===== config.mk =====
export PLATFORM = ihp-sg13g2
export DESIGN_NAME = frame_analysis_ctrl
export DESIGN_NICKNAME = d
export VERILOG_FILES = /design/src/rtl/frame_ctrl_pkg.sv /design/src/rtl/cycle_watchdog.sv /design/src/rtl/frame_analysis_ctrl.sv
export SDC_FILE = /design/constraint.sdc
export NUM_CORES = 1
export LEC_CHECK = 0
export BUFFER_PORTS_ARGS = -buffer_cell sg13g2_buf_2
export CAP_MARGIN = 20
export CORE_UTILIZATION = 30
export CTS_BUF_LIST = sg13g2_buf_8
export CTS_CLUSTER_DIAMETER = 80
export DETAILED_ROUTE_END_ITERATION = 7
export PLACE_DENSITY_LB_ADDON = 0.05
export SETUP_SLACK_MARGIN = 0.15
export SYNTH_ARGS = -nofsm -noshare
export SYNTH_HDL_FRONTEND = slang
export SYNTH_HIERARCHICAL = 1
export SYNTH_SLANG_ARGS = --single-unit

===== constraint.sdc =====
create_clock -name clk -period 6.2 [get_ports clk]
set_clock_uncertainty 0.05 [all_clocks]
set_input_delay 0.62 -clock clk [delete_from_list [all_inputs] [get_ports clk]]
set_output_delay 0.62 -clock clk [all_outputs]
set_load 0.05 [all_outputs]

===== src/rtl/frame_ctrl_pkg.sv =====
// Shared definitions for the frame analysis controller.
//   state_t     : controller FSM states
//   ADDR_W_DEF  : default frame-buffer address width
//   RES_*       : analyzer colour codes as latched on res
package frame_ctrl_pkg;

  localparam int ADDR_W_DEF = 15;

  typedef enum logic [2:0] {
    S_IDLE,
    S_WAIT_FRAME,
    S_ARM,
    S_RUN,
    S_DONE
  } state_t;

  localparam logic [2:0] RES_R    = 3'b100;
  localparam logic [2:0] RES_G    = 3'b010;
  localparam logic [2:0] RES_B    = 3'b001;
  localparam logic [2:0] RES_TIE  = 3'b111;
  localparam logic [2:0] RES_NONE = 3'b000;

endpackage


===== src/rtl/cycle_watchdog.sv =====
// Cycle watchdog: counts enabled cycles since the last clear.
//   clk, rst : clock, async active-high reset
//   clear    : zero the count (wins over enable)
//   en       : count this cycle
//   limit    : number of enabled cycles allowed
//   expired  : high during the enabled cycle that reaches limit
module cycle_watchdog #(
  parameter int W = 17
) (
  input  logic         clk,
  input  logic         rst,
  input  logic         clear,
  input  logic         en,
  input  logic [W-1:0] limit,
  output logic         expired
);

  logic [W-1:0] cnt;
  logic [W:0]   cnt_nxt;

  // cnt holds the number of enabled cycles already completed, so this
  // cycle is number cnt+1; expiry flags the cycle that equals limit.
  assign cnt_nxt = {1'b0, cnt} + {{W{1'b0}}, 1'b1};
  assign expired = en && (cnt_nxt >= {1'b0, limit});

  always_ff @(posedge clk or posedge rst) begin
    if (rst)                cnt <= '0;
    else if (clear)         cnt <= '0;
    else if (en && !expired) cnt <= cnt_nxt[W-1:0];
  end

endmodule


===== src/rtl/frame_analysis_ctrl.sv =====
// Frame analysis controller: freezes the camera buffer after a frame,
// runs the colour analyzer on the shared read port (display has priority),
// and hands the result to a consumer with a watchdog abort.
//   req_analyze    : request level, rising edge starts a cycle from IDLE
//   cam_frame_done : end-of-frame pulse from capture
//   vga_active/vga_addr : display read request/address
//   an_addr/an_done/an_res : analyzer read address, completion, colour code
//   res_ack        : consumer accepts result
//   mem_addr       : muxed frame-buffer read address
//   an_init/an_proc: analyzer start pulse / step enable (port grant)
//   cap_en         : camera write enable (0 freezes buffer)
//   busy/res_valid/err/res : status and latched result
module frame_analysis_ctrl
  import frame_ctrl_pkg::*;
#(
  parameter int ADDR_W  = ADDR_W_DEF,
  parameter int TIMEOUT = 65535,
  parameter bit AUTO    = 1'b0
) (
  input  logic              clk,
  input  logic              rst,
  input  logic              req_analyze,
  input  logic              cam_frame_done,
  input  logic              vga_active,
  input  logic [ADDR_W-1:0] vga_addr,
  input  logic [ADDR_W-1:0] an_addr,
  input  logic              an_done,
  input  logic [2:0]        an_res,
  input  logic              res_ack,
  output logic [ADDR_W-1:0] mem_addr,
  output logic              an_init,
  output logic              an_proc,
  output logic              cap_en,
  output logic              busy,
  output logic              res_valid,
  output logic              err,
  output logic [2:0]        res
);

  localparam logic [16:0] LIMIT = 17'(TIMEOUT);

  state_t state;
  logic   req_q;
  logic   wd_expired;

  cycle_watchdog #(.W(17)) u_wd (
    .clk     (clk),
    .rst     (rst),
    .clear   (state == S_ARM),
    .en      (state == S_RUN),
    .limit   (LIMIT),
    .expired (wd_expired)
  );

  // Display owns the read port whenever it is active; analyzer only steps
  // on cycles the display leaves free.
  assign an_proc  = (state == S_RUN) && !vga_active;
  assign mem_addr = an_proc ? an_addr : vga_addr;

  always_ff @(posedge clk or posedge rst) begin
    if (rst) begin
      state     <= S_IDLE;
      req_q     <= 1'b0;
      cap_en    <= 1'b1;
      an_init   <= 1'b0;
      busy      <= 1'b0;
      res_valid <= 1'b0;
      err       <= 1'b0;
      res       <= RES_NONE;
    end else begin
      req_q   <= req_analyze;
      an_init <= 1'b0;
      case (state)
        S_IDLE: begin
          if (req_analyze && !req_q) begin
            state <= S_WAIT_FRAME;
            busy  <= 1'b1;
          end
        end
        S_WAIT_FRAME: begin
          if (cam_frame_done) begin
            state   <= S_ARM;
            cap_en  <= 1'b0;
            an_init <= 1'b1;
          end
        end
        S_ARM: state <= S_RUN;
        S_RUN: begin
          // Completion takes precedence over a simultaneous expiry.
          if (an_done) begin
            res       <= an_res;
            err       <= 1'b0;
            res_valid <= 1'b1;
            cap_en    <= 1'b1;
            state     <= S_DONE;
          end else if (wd_expired) begin
            res       <= RES_NONE;
            err       <= 1'b1;
            res_valid <= 1'b1;
            cap_en    <= 1'b1;
            state     <= S_DONE;
          end
        end
        S_DONE: begin
          if (res_ack) begin
            res_valid <= 1'b0;
            if (AUTO) begin
              state <= S_WAIT_FRAME;
            end else begin
              state <= S_IDLE;
              busy  <= 1'b0;
            end
          end
        end
        default: begin
          state  <= S_IDLE;
          busy   <= 1'b0;
          cap_en <= 1'b1;
        end
      endcase
    end
  end

endmodule


=== Yosys cells after proc, flatten, opt, wreduce, memory -nomap -nowiden ===
Cells that the tools add are included.

* Bits in registers: 29
* Bits of input ports: 40
* Word-level logic and storage cells: 61

* Add/subtract/negate cells: 1
* Order comparisons: 1
* Equality and inequality tests: 8
* Muxes and demuxes: 22
* Bitwise operators: 2
* Reduce and logical (&&, ||, !) cells: 18

{| class="wikitable"
|+ Operators with widths
! cell !! count
|-
| two-way mux 17 bit || 2
|-
| two-way mux 3 bit || 7
|-
| adder 17 x 1 -> 18 bit, second input constant || 1
|-
| greater-or-equal comparator 18 x 16 -> 1 bit, second input constant || 1
|-
| two-way mux 15 bit || 1
|-
| case mux 3 bit (5 select lines) || 1
|-
| AND reduction 3 bit || 3
|-
| two-way mux 1 bit || 8
|-
| equality test 3 x 2 -> 1 bit, second input constant || 2
|-
| != test 2 bit, second input constant || 3
|-
| case mux 1 bit (3 select lines) || 2
|-
| nonzero test 2 bit || 3
|-
| OR reduction 3 bit || 2
|-
| logical AND 1 bit || 4
|-
| AND reduction 4 bit || 1
|-
| equality test 3 x 1 -> 1 bit, second input constant || 1
|-
| equality test 3 bit, second input constant || 1
|-
| zero test 1 bit || 3
|-
| zero test 3 bit || 1
|-
| != test 3 bit, second input constant || 1
|-
| NOT 1 bit || 2
|-
| case mux 1 bit (2 select lines) || 1
|-
| AND reduction 2 bit || 1
|}

=== Longest topological paths before layout ===
Gate-level depths: netlist (run 1).

* Depth in word-level cells: 7
* Depth in mapped cells: 16

=== By module ===
The synthesis (run 1) kept the hierarchy.

{| class="wikitable"
|+ By module, submodules not included
! module !! instances !! cells an instance !! area each (um^2) !! seq. area each (um^2)
|-
| cycle_watchdog || 1 || 262 || 3,376.4 || 832.8
|-
| frame_analysis_ctrl || 1 || 78 || 1,339.0 || 587.9
|}

=== Worst setup path after synthesis (run 1) ===
Ideal clock, no wire load.

* Path kind: register to register
* From: register u_wd.cnt[7]
* To: register res_valid
* Setup time: 119 ps
* Arrival time: 1,875 ps
* Setup slack: 4,156 ps
* Stages on the path, launching flop included: 14
* Path buffers: 3
* Path through: dfrbpq_1 buf_8 nand4_1 nor4_2 and3_2 nor4_1 o21ai_1 o21ai_1 buf_4 buf_16 and3_1 o21ai_1 nor2_1 a21o_1

* Word-level cells in the longest chain between the ends: 5

{| class="wikitable"
|+ Ends and longest elaborated chain
! item !! line !! text
|-
| from (decl) || cycle_watchdog.sv:18 || <nowiki>logic [W-1:0] cnt;</nowiki>
|-
| from (signal assigned) || cycle_watchdog.sv:29 || <nowiki>else if (en && !expired) cnt <= cnt_nxt[W-1:0];</nowiki>
|-
| adder 17 x 1 -> 18 bit || cycle_watchdog.sv:23 || <nowiki>assign cnt_nxt = {1'b0, cnt} + {{W{1'b0}}, 1'b1};</nowiki>
|-
| greater-or-equal comparator 18 x 16 -> 1 bit || cycle_watchdog.sv:24 || <nowiki>assign expired = en && (cnt_nxt >= {1'b0, limit});</nowiki>
|-
| logical AND 1 bit || cycle_watchdog.sv:24 ||
|-
| named net wd_expired || frame_analysis_ctrl.sv:44 || <nowiki>logic wd_expired;</nowiki>
|-
| != test 3 bit (no source line) || n/a ||
|-
| AND reduction 3 bit (no source line) || n/a ||
|-
| to (signal assigned) || frame_analysis_ctrl.sv:67 || <nowiki>res_valid <= 1'b0;</nowiki>
|-
| to (signal assigned) || frame_analysis_ctrl.sv:93 || <nowiki>res_valid <= 1'b1;</nowiki>
|-
| to (signal assigned) || frame_analysis_ctrl.sv:99 || <nowiki>res_valid <= 1'b1;</nowiki>
|-
| to (decl) || frame_analysis_ctrl.sv:35 || <nowiki>output logic res_valid,</nowiki>
|}

The timed path passes the listed nets, and every way through them passes these cells.
A chain may end at the register's enable or synchronous reset.

=== Worst setup path in the final report (run 1) ===
* From: register u_wd.cnt[2]
* To: register u_wd.cnt[8]

* Word-level cells in the longest chain between the ends: 6

{| class="wikitable"
|+ Ends and longest elaborated chain
! item !! line
|-
| adder 17 x 1 -> 18 bit (*) || cycle_watchdog.sv:23
|-
| greater-or-equal comparator 18 x 16 -> 1 bit || cycle_watchdog.sv:24
|-
| logical AND 1 bit || cycle_watchdog.sv:24
|-
| zero test 1 bit || cycle_watchdog.sv:29
|-
| logical AND 1 bit || cycle_watchdog.sv:29
|-
| nonzero test 2 bit (no source line) || n/a
|}

Every way passes the cells marked *; elsewhere a longest branch is shown, timed or not. The select of a mux whose other input is x is not followed.

==> results of run 1 <==
==> metrics by stage <==
stage | setup slack, ns | std cells | total power [mW] | utilization (%) | instance area, um2
2_1_floorplan | 4.16 | 392 | 0.510 | - | 5090
3_3_place_gp | 3.56 | 459 | 0.563 | 36.5 | 5510
3_5_place_dp | 3.50 | 459 | 0.564 | 36.5 | 5510
4_1_cts | 3.50 | 471 | 0.734 | 38.0 | 5740
5_1_grt | 3.22 | 471 | 0.769 | 38.0 | 5740
6_report | 3.54 | 471 | 0.728 | 38.0 | 5740
==> cell families after synthesis <==
| group | synth area share, % |
|---|---|
| flip-flops | 30.1 |
| multiplexers | 12.2 |
| AND/OR/NAND/NOR | 27.6 |
| AO/OA/AOI/OAI | 17.9 |
| XOR/XNOR | 0.923 |
| buffers and inverters | 10.9 |
| other | 0.308 |
==> registers in the layout, summed over array words and instances (netlist names) <==
name and count:
cap_en 1, res 3, u_wd/cnt 17, res_valid 1
state 3, an_init 1, req_q 1, err 1
busy 1
==> worst max-delay path by stage <==
stage	start	endpoint	slack, ns
floorplan	u_wd/cnt[7]	res_valid	4.16
global placement	u_wd/cnt[2]	u_wd/cnt[8]	3.56
detailed placement	u_wd/cnt[2]	u_wd/cnt[7]	3.50
CTS	u_wd/cnt[2]	u_wd/cnt[8]	3.50
global route	u_wd/cnt[2]	u_wd/cnt[8]	3.22
finish	u_wd/cnt[2]	u_wd/cnt[8]	3.54
==> cells in the mapped netlist (all sizes together) <==
cell type | number | area, um2
nor2 | 35 | 254
a21oi | 32 | 328
inv | 31 | 169
mux2 | 31 | 573
dfrbpq | 29 | 1420
o21ai | 26 | 236
nand2 | 21 | 152
buf | 18 | 288
nand3 | 16 | 145
nand2b | 15 | 142
nor2b | 14 | 127
a221oi | 9 | 131
a22oi | 8 | 86.8
nand4 | 8 | 87.1
nor3 | 8 | 94.3
or2 | 8 | 78.0
nor4 | 6 | 98.0
a21o | 5 | 63.5
and2 | 5 | 45.4
dlygate4sd2 | 4 | 58.1
and3 | 3 | 38.1
and4 | 2 | 29.0
xnor2 | 2 | 29.0
or3 | 1 | 12.7
tiehi | 1 | 7.26
tielo | 1 | 7.26
xor2 | 1 | 14.5
==> cell type report <==
type / count / area [um2] / area share [%]
flip-flops and latches: 29 / 1420 / 24.8
tie cells: 54 / 392 / 6.83
clock inverters: 3 / 16.3 / 0.285
multi-input cells: 256 / 2770 / 48.2
repair buffers: 89 / 760 / 13.3
clock buffers: 9 / 212 / 3.70
inverters: 31 / 169 / 2.94
==> layout by cell type, fill, tap and decap left out, types with 3 or more instances in the layout <==
| master | synthesis | layout |
|---|---|---|
| nor3_1 | 5 | 5 |
| and2_1 | 5 | 5 |
| mux2_2 | 6 | 6 |
| nor2b_1 | 14 | 14 |
| tiehi | 1 | 53 |
| a21oi_1 | 25 | 25 |
| o21ai_1 | 26 | 26 |
| a22oi_1 | 8 | 8 |
| or2_2 | 3 | 3 |
| nand2b_1 | 14 | 14 |
| a21o_1 | 5 | 5 |
| nand2_1 | 21 | 21 |
| mux2_1 | 25 | 25 |
| buf_1 | 4 | 26 |
| or2_1 | 5 | 5 |
| nand4_1 | 8 | 8 |
| inv_1 | 31 | 34 |
| dfrbpq_1 | 29 | 29 |
| nor2_1 | 35 | 35 |
| a221oi_1 | 9 | 9 |
| buf_2 | 2 | 63 |
| nor3_2 | 3 | 3 |
| a21oi_2 | 7 | 7 |
| nor4_2 | 3 | 3 |
| nor4_1 | 3 | 3 |
| buf_8 | 4 | 9 |
| nand3_1 | 16 | 16 |
==> layer usage <==
metal,track usage (%),up-vias,routed length (um)
Metal1,-,1404,-
Metal2,13.1,1049,5330
Metal3,8.92,15,4650
Metal4,0,0,59
Metal5,0,-,0
==> power by group through the flow <==
stage                     logic (mW)  clock network [mW]  registers [mW]
after global routing           0.271               0.180           0.318
after CTS                      0.247               0.172           0.315
after global placement         0.247                   0           0.316
after detailed placement       0.247                   0           0.317
after floorplan                0.169                   0           0.340
final                          0.246               0.167           0.315
==> worst max-delay path, cell delays in order, from the launching register on <==
cell and delay, ns:
dfrbpq_1 0.25, and4_1 0.29, buf_1 0.18, nand3_1 0.20
a22oi_1 0.15, nand4_1 0.14, a21oi_1 0.12, a221oi_1 0.12
o21ai_1 0.31, buf_1 0.23, buf_1 0.22, a21oi_1 0.13
mux2_1 0.15
==> impl_metrics.json, run 1 <==
{
  "status": "finished, final reports clean",
  "overflow": 0,
  "cell_internal_pwr_uw": 492,
  "antenna_found_initial": 0,
  "leakagePower_nw": 600,
  "wl_per_cell_um": 21.3,
  "ir_worst_vdd_mv": 2.28,
  "synth_cells": 340,
  "nets": 510,
  "drt_wl_total_um": 10000,
  "syn_area_per_cell_um2": 13.9,
  "fin_setup_tns_ns": 0,
  "start_util_pct": 31.2,
  "synthesis.area_mm2": 0.00472,
  "critPathKind": "reg2reg",
  "dieWidth_um": 160,
  "track_usage_pct": 5.40,
  "cts_setup_buffers": 0,
  "ant_nets": 0,
  "yosysWarningCount": 4,
  "routabilityCongestion": 0.554,
  "rows": 32,
  "p_sw_share_pct": 32.3,
  "grt_pass1_vias": 2560,
  "clkLatencyLatePin_ns": 0.17,
  "timing.hold.worst_endpoint": "res[2]",
  "hpwlAfterDp_um": 8190,
  "switchingPower_uw": 235,
  "clkTransAtPathRegs_ns": 0.03,
  "rsz0062_at_grt": "false",
  "rrSetupSlack_ns": 3.54,
  "clk_root_buffer_cell": "buf_8",
  "cts_repair_resize_count": 0,
  "fmaxAchievable_mhz": 376,
  "coreArea_mm2": 0.0151,
  "slew_headroom_pct": 79.3,
  "comb_power_share_pct": 33.8,
  "tritoncts.num_buffers": 9,
  "drive_gt1_share_pct": 20.4,
  "drc": 0,
  "maxCapViolations": 0,
  "worstMarginPinSlew_ns": 0.520,
  "fin_crit_sh_pct": 42.9,
  "ys_ff_latch": 29,
  "timing.rr.start": "u_wd/cnt[2]",
  "grt_start_max_net_pins": 17,
  "cts_hold_buffers": 0,
  "critPathRequiredTime_ns": 6.20,
  "endpoint_kind": "flop",
  "io_pins": 64,
  "cts_tree": "done",
  "num_tap_cells": 0,
  "arrival_ns": 2.66,
  "fin_crit_ns": 2.66,
  "slew_viol_final": 0,
  "port_buffers": 63,
  "grt_pass1_wl_um": 16100,
  "holdPathStages": 2,
  "htreeDepth": 3,
  "cp_max_fo": 8,
  "fin_hold_ws_ns": 0.246,
  "start_kind": "flop",
  "ff2ff_path_depth": 12,
  "vias": 2468,
  "r2r_end": "u_wd/cnt[8]",
  "power_frac_clock_pct": 23.0,
  "diodes": 0,
  "nFillCells": 1023,
  "yosysUniqueCellTypes": 38,
  "die_area_mm2": 0.0257,
  "min_path_type": "reg2reg",
  "drtIter0Drc": 99,
  "die_y_um": 160,
  "power.density_mw_per_mm2": 127,
  "via_per_inst": 5.24,
  "cts_sinks": 29,
  "hold_viol_final": 0,
  "hp-start": "res[2]",
  "seq_area_frac_synth_pct": 30.1,
  "synthToLayoutAreaGrowth_pct": 21.6,
  "clock_path_buffers": 2,
  "drt_pass1_iterations": 4,
  "setup_viol": 0,
  "fanout_violations": 0,
  "pwr-share-seq_pct": 43.3
}
No activity file was read; power rests on OpenSTA's default activity.
==> run 2: changes to the inputs <==
==> constraint.sdc (replaced) <==
create_clock -name clk -period 2.35 [get_ports clk]
set_clock_uncertainty 0.05 [all_clocks]
set_input_delay 0.235 -clock clk [delete_from_list [all_inputs] [get_ports clk]]
set_output_delay 0.235 -clock clk [all_outputs]
set_load 0.05 [all_outputs]
==> impl_metrics.json, run 2 (same netlist as run 1, synthesis figures left out) <==
{
  "leakagePower_nw": 590,
  "critPathKind": "reg2reg",
  "drtIter0Drc": 91,
  "drt_pass1_iterations": 4,
  "via_per_inst": 5.23,
  "critPathRequiredTime_ns": 2.35,
  "grtUsagemetal4_pct": 0,
  "slowest_stage": "dfrbpq_1",
  "port_buffers": 63,
  "clock_path_buffers": 2,
  "wl_per_cell_um": 20.7,
  "largest_register_ffs": 17,
  "rows": 32,
  "path_buf_inv": 3,
  "endpoint_kind": "flop",
  "grt_pass1_wl_um": 16500,
  "htreeDepth": 3,
  "ir_worst_vdd_mv": 6.27,
  "utilization_pct": 39.1,
  "vias": 2557,
  "clkTransAtPathRegs_ns": 0.02,
  "final_cell_mix": "71 x buf_2, 53 x tiehi, 35 x nor2_1",
  "hpwlAfterDp_um": 8230,
  "design_area_mm2": 0.00591,
  "io_pins": 64,
  "start_kind": "flop",
  "placed_area_mm2": 0.00558,
  "maxCapViolations": 0,
  "routabilityCongestion": 0.550,
  "min_path_type": "in2reg",
  "nFillCells": 1028,
  "fin_crit_ns": 2.02,
  "crit_top_cell": "buf_2",
  "fin_cells": 489,
  "fin_crit_sh_pct": 85.9,
  "cp_slowest_stage_delay_ns": 0.19,
  "setup_ws_ns": 0.331,
  "dieWidth_um": 160,
  "die_y_um": 160,
  "clk_root_buffer_cell": "buf_8",
  "num_tap_cells": 0,
  "crit_chain": "buf_2 > and4_2 > nand3_1 > a22oi_1 > nand4_1 > a21oi_1 > a221oi_1 > buf_2 > o21ai_1 > and3_1 > o21ai_1 > buf_2 > nor2_1 > a21o_1",
  "use_metal2_pct": 12.9,
  "worstMarginPinSlew_ns": 0.535,
  "arrival_ns": 2.02,
  "grt_pass1_vias": 2686,
  "coreArea_mm2": 0.0151,
  "die_area_mm2": 0.0257,
  "cts_tree": "done",
  "largest_registers": "u_wd/cnt (17), res (3), state (3)",
  "cts_sinks": 29,
  "clkLatencyLatePin_ns": 0.17,
  "grt_start_max_net_pins": 17,
  "status": "finished, final reports clean",
  "antenna_found_initial": 0,
  "fanout_violations": 0,
  "diodes": 0,
  "tritoncts.num_buffers": 9,
  "synthToLayoutAreaGrowth_pct": 25.2,
  "power.density_mw_per_mm2": 326,
  "grt_most_used_layer": "Metal2",
  "start_util_pct": 31.2,
  "overflow": 0,
  "drt_wl_total_um": 10100,
  "fmaxAchievable_mhz": 495,
  "fin_setup_tns_ns": 0,
  "drive_gt1_share_pct": 22.9,
  "cts_hold_buffers": 0,
  "place_inst": 468,
  "track_usage_pct": 5.43,
  "rsz0062_at_grt": "false",
  "nets": 528,
  "final_common_cell": "buf_2",
  "slew_headroom_pct": 78.7,
  "slew_viol_final": 0,
  "use_metal3_pct": 9.23,
  "drc": 0,
  "critPathTopFamily": "simple AND/OR/NAND/NOR gates",
  "ant_nets": 0,
  "top_register": "u_wd/cnt",
  "setup_viol": 0,
  "pre_cts_slack_ns": 0.123,
  "cp_max_fo": 7,
  "hold_viol_final": 0
}
[run 2: worst paths after layout]
check | depth (start not counted) | start | slack (ns) | endpoint
worst max-delay path | 14 | u_wd/cnt[4] | 0.33 | res_valid
worst min-delay path | 1 | req_analyze | 0.11 | req_q
worst max register to register | 14 | u_wd/cnt[4] | 0.33 | res_valid
worst min register to register | 2 | res[0] | 0.24 | res[0]
max in group asynchronous | 3 | rst | 1.64 | req_q
min in group asynchronous | 2 | rst | 0.25 | u_wd/cnt[14]
[run 2: repair_timing]
item / CTS / global route
pin swaps: 0 / 7
setup endpoints to repair: 12 / 21
resized for setup: 2 / 12
endpoints found under the hold margin: 0 / 0
setup buffers: 0 / 9
[run 2: stage by stage]
| stage | total power, mW | hold slack, ns |
|---|---|---|
| floorplan | 1.35 | 0.217 |
| global placement | 1.48 | 0.236 |
| detailed placement | 1.48 | 0.237 |
| CTS | 1.93 | 0.102 |
| global route | 2.04 | 0.0902 |
| finish | 1.92 | 0.108 |
[run 2: layer usage]
| metal | routed length (um) | part of all wire [%] |
|---|---|---|
| Metal2 | 5390 | 53 |
| Metal3 | 4700 | 46 |
| Metal4 | 36 | 0.36 |
| Metal5 | 0 | 0 |
[run 2: final cells by class]
type	instances	area (um2)	share of cell area, %
flip-flops and latches	29	1430	24.2
clock inverters	3	16.3	0.276
tie cells	54	392	6.64
multi-input cells	256	2770	46.9
repair buffers	107	920	15.6
inverters	31	169	2.86
clock buffers	9	212	3.59
[run 2: where the power goes]
group          total [mW]  internal [mW]  switching [mW]
sequential          0.840          0.795          0.0449
clock               0.439          0.284           0.155
combinational       0.645          0.227           0.418
total                1.92           1.31           0.618
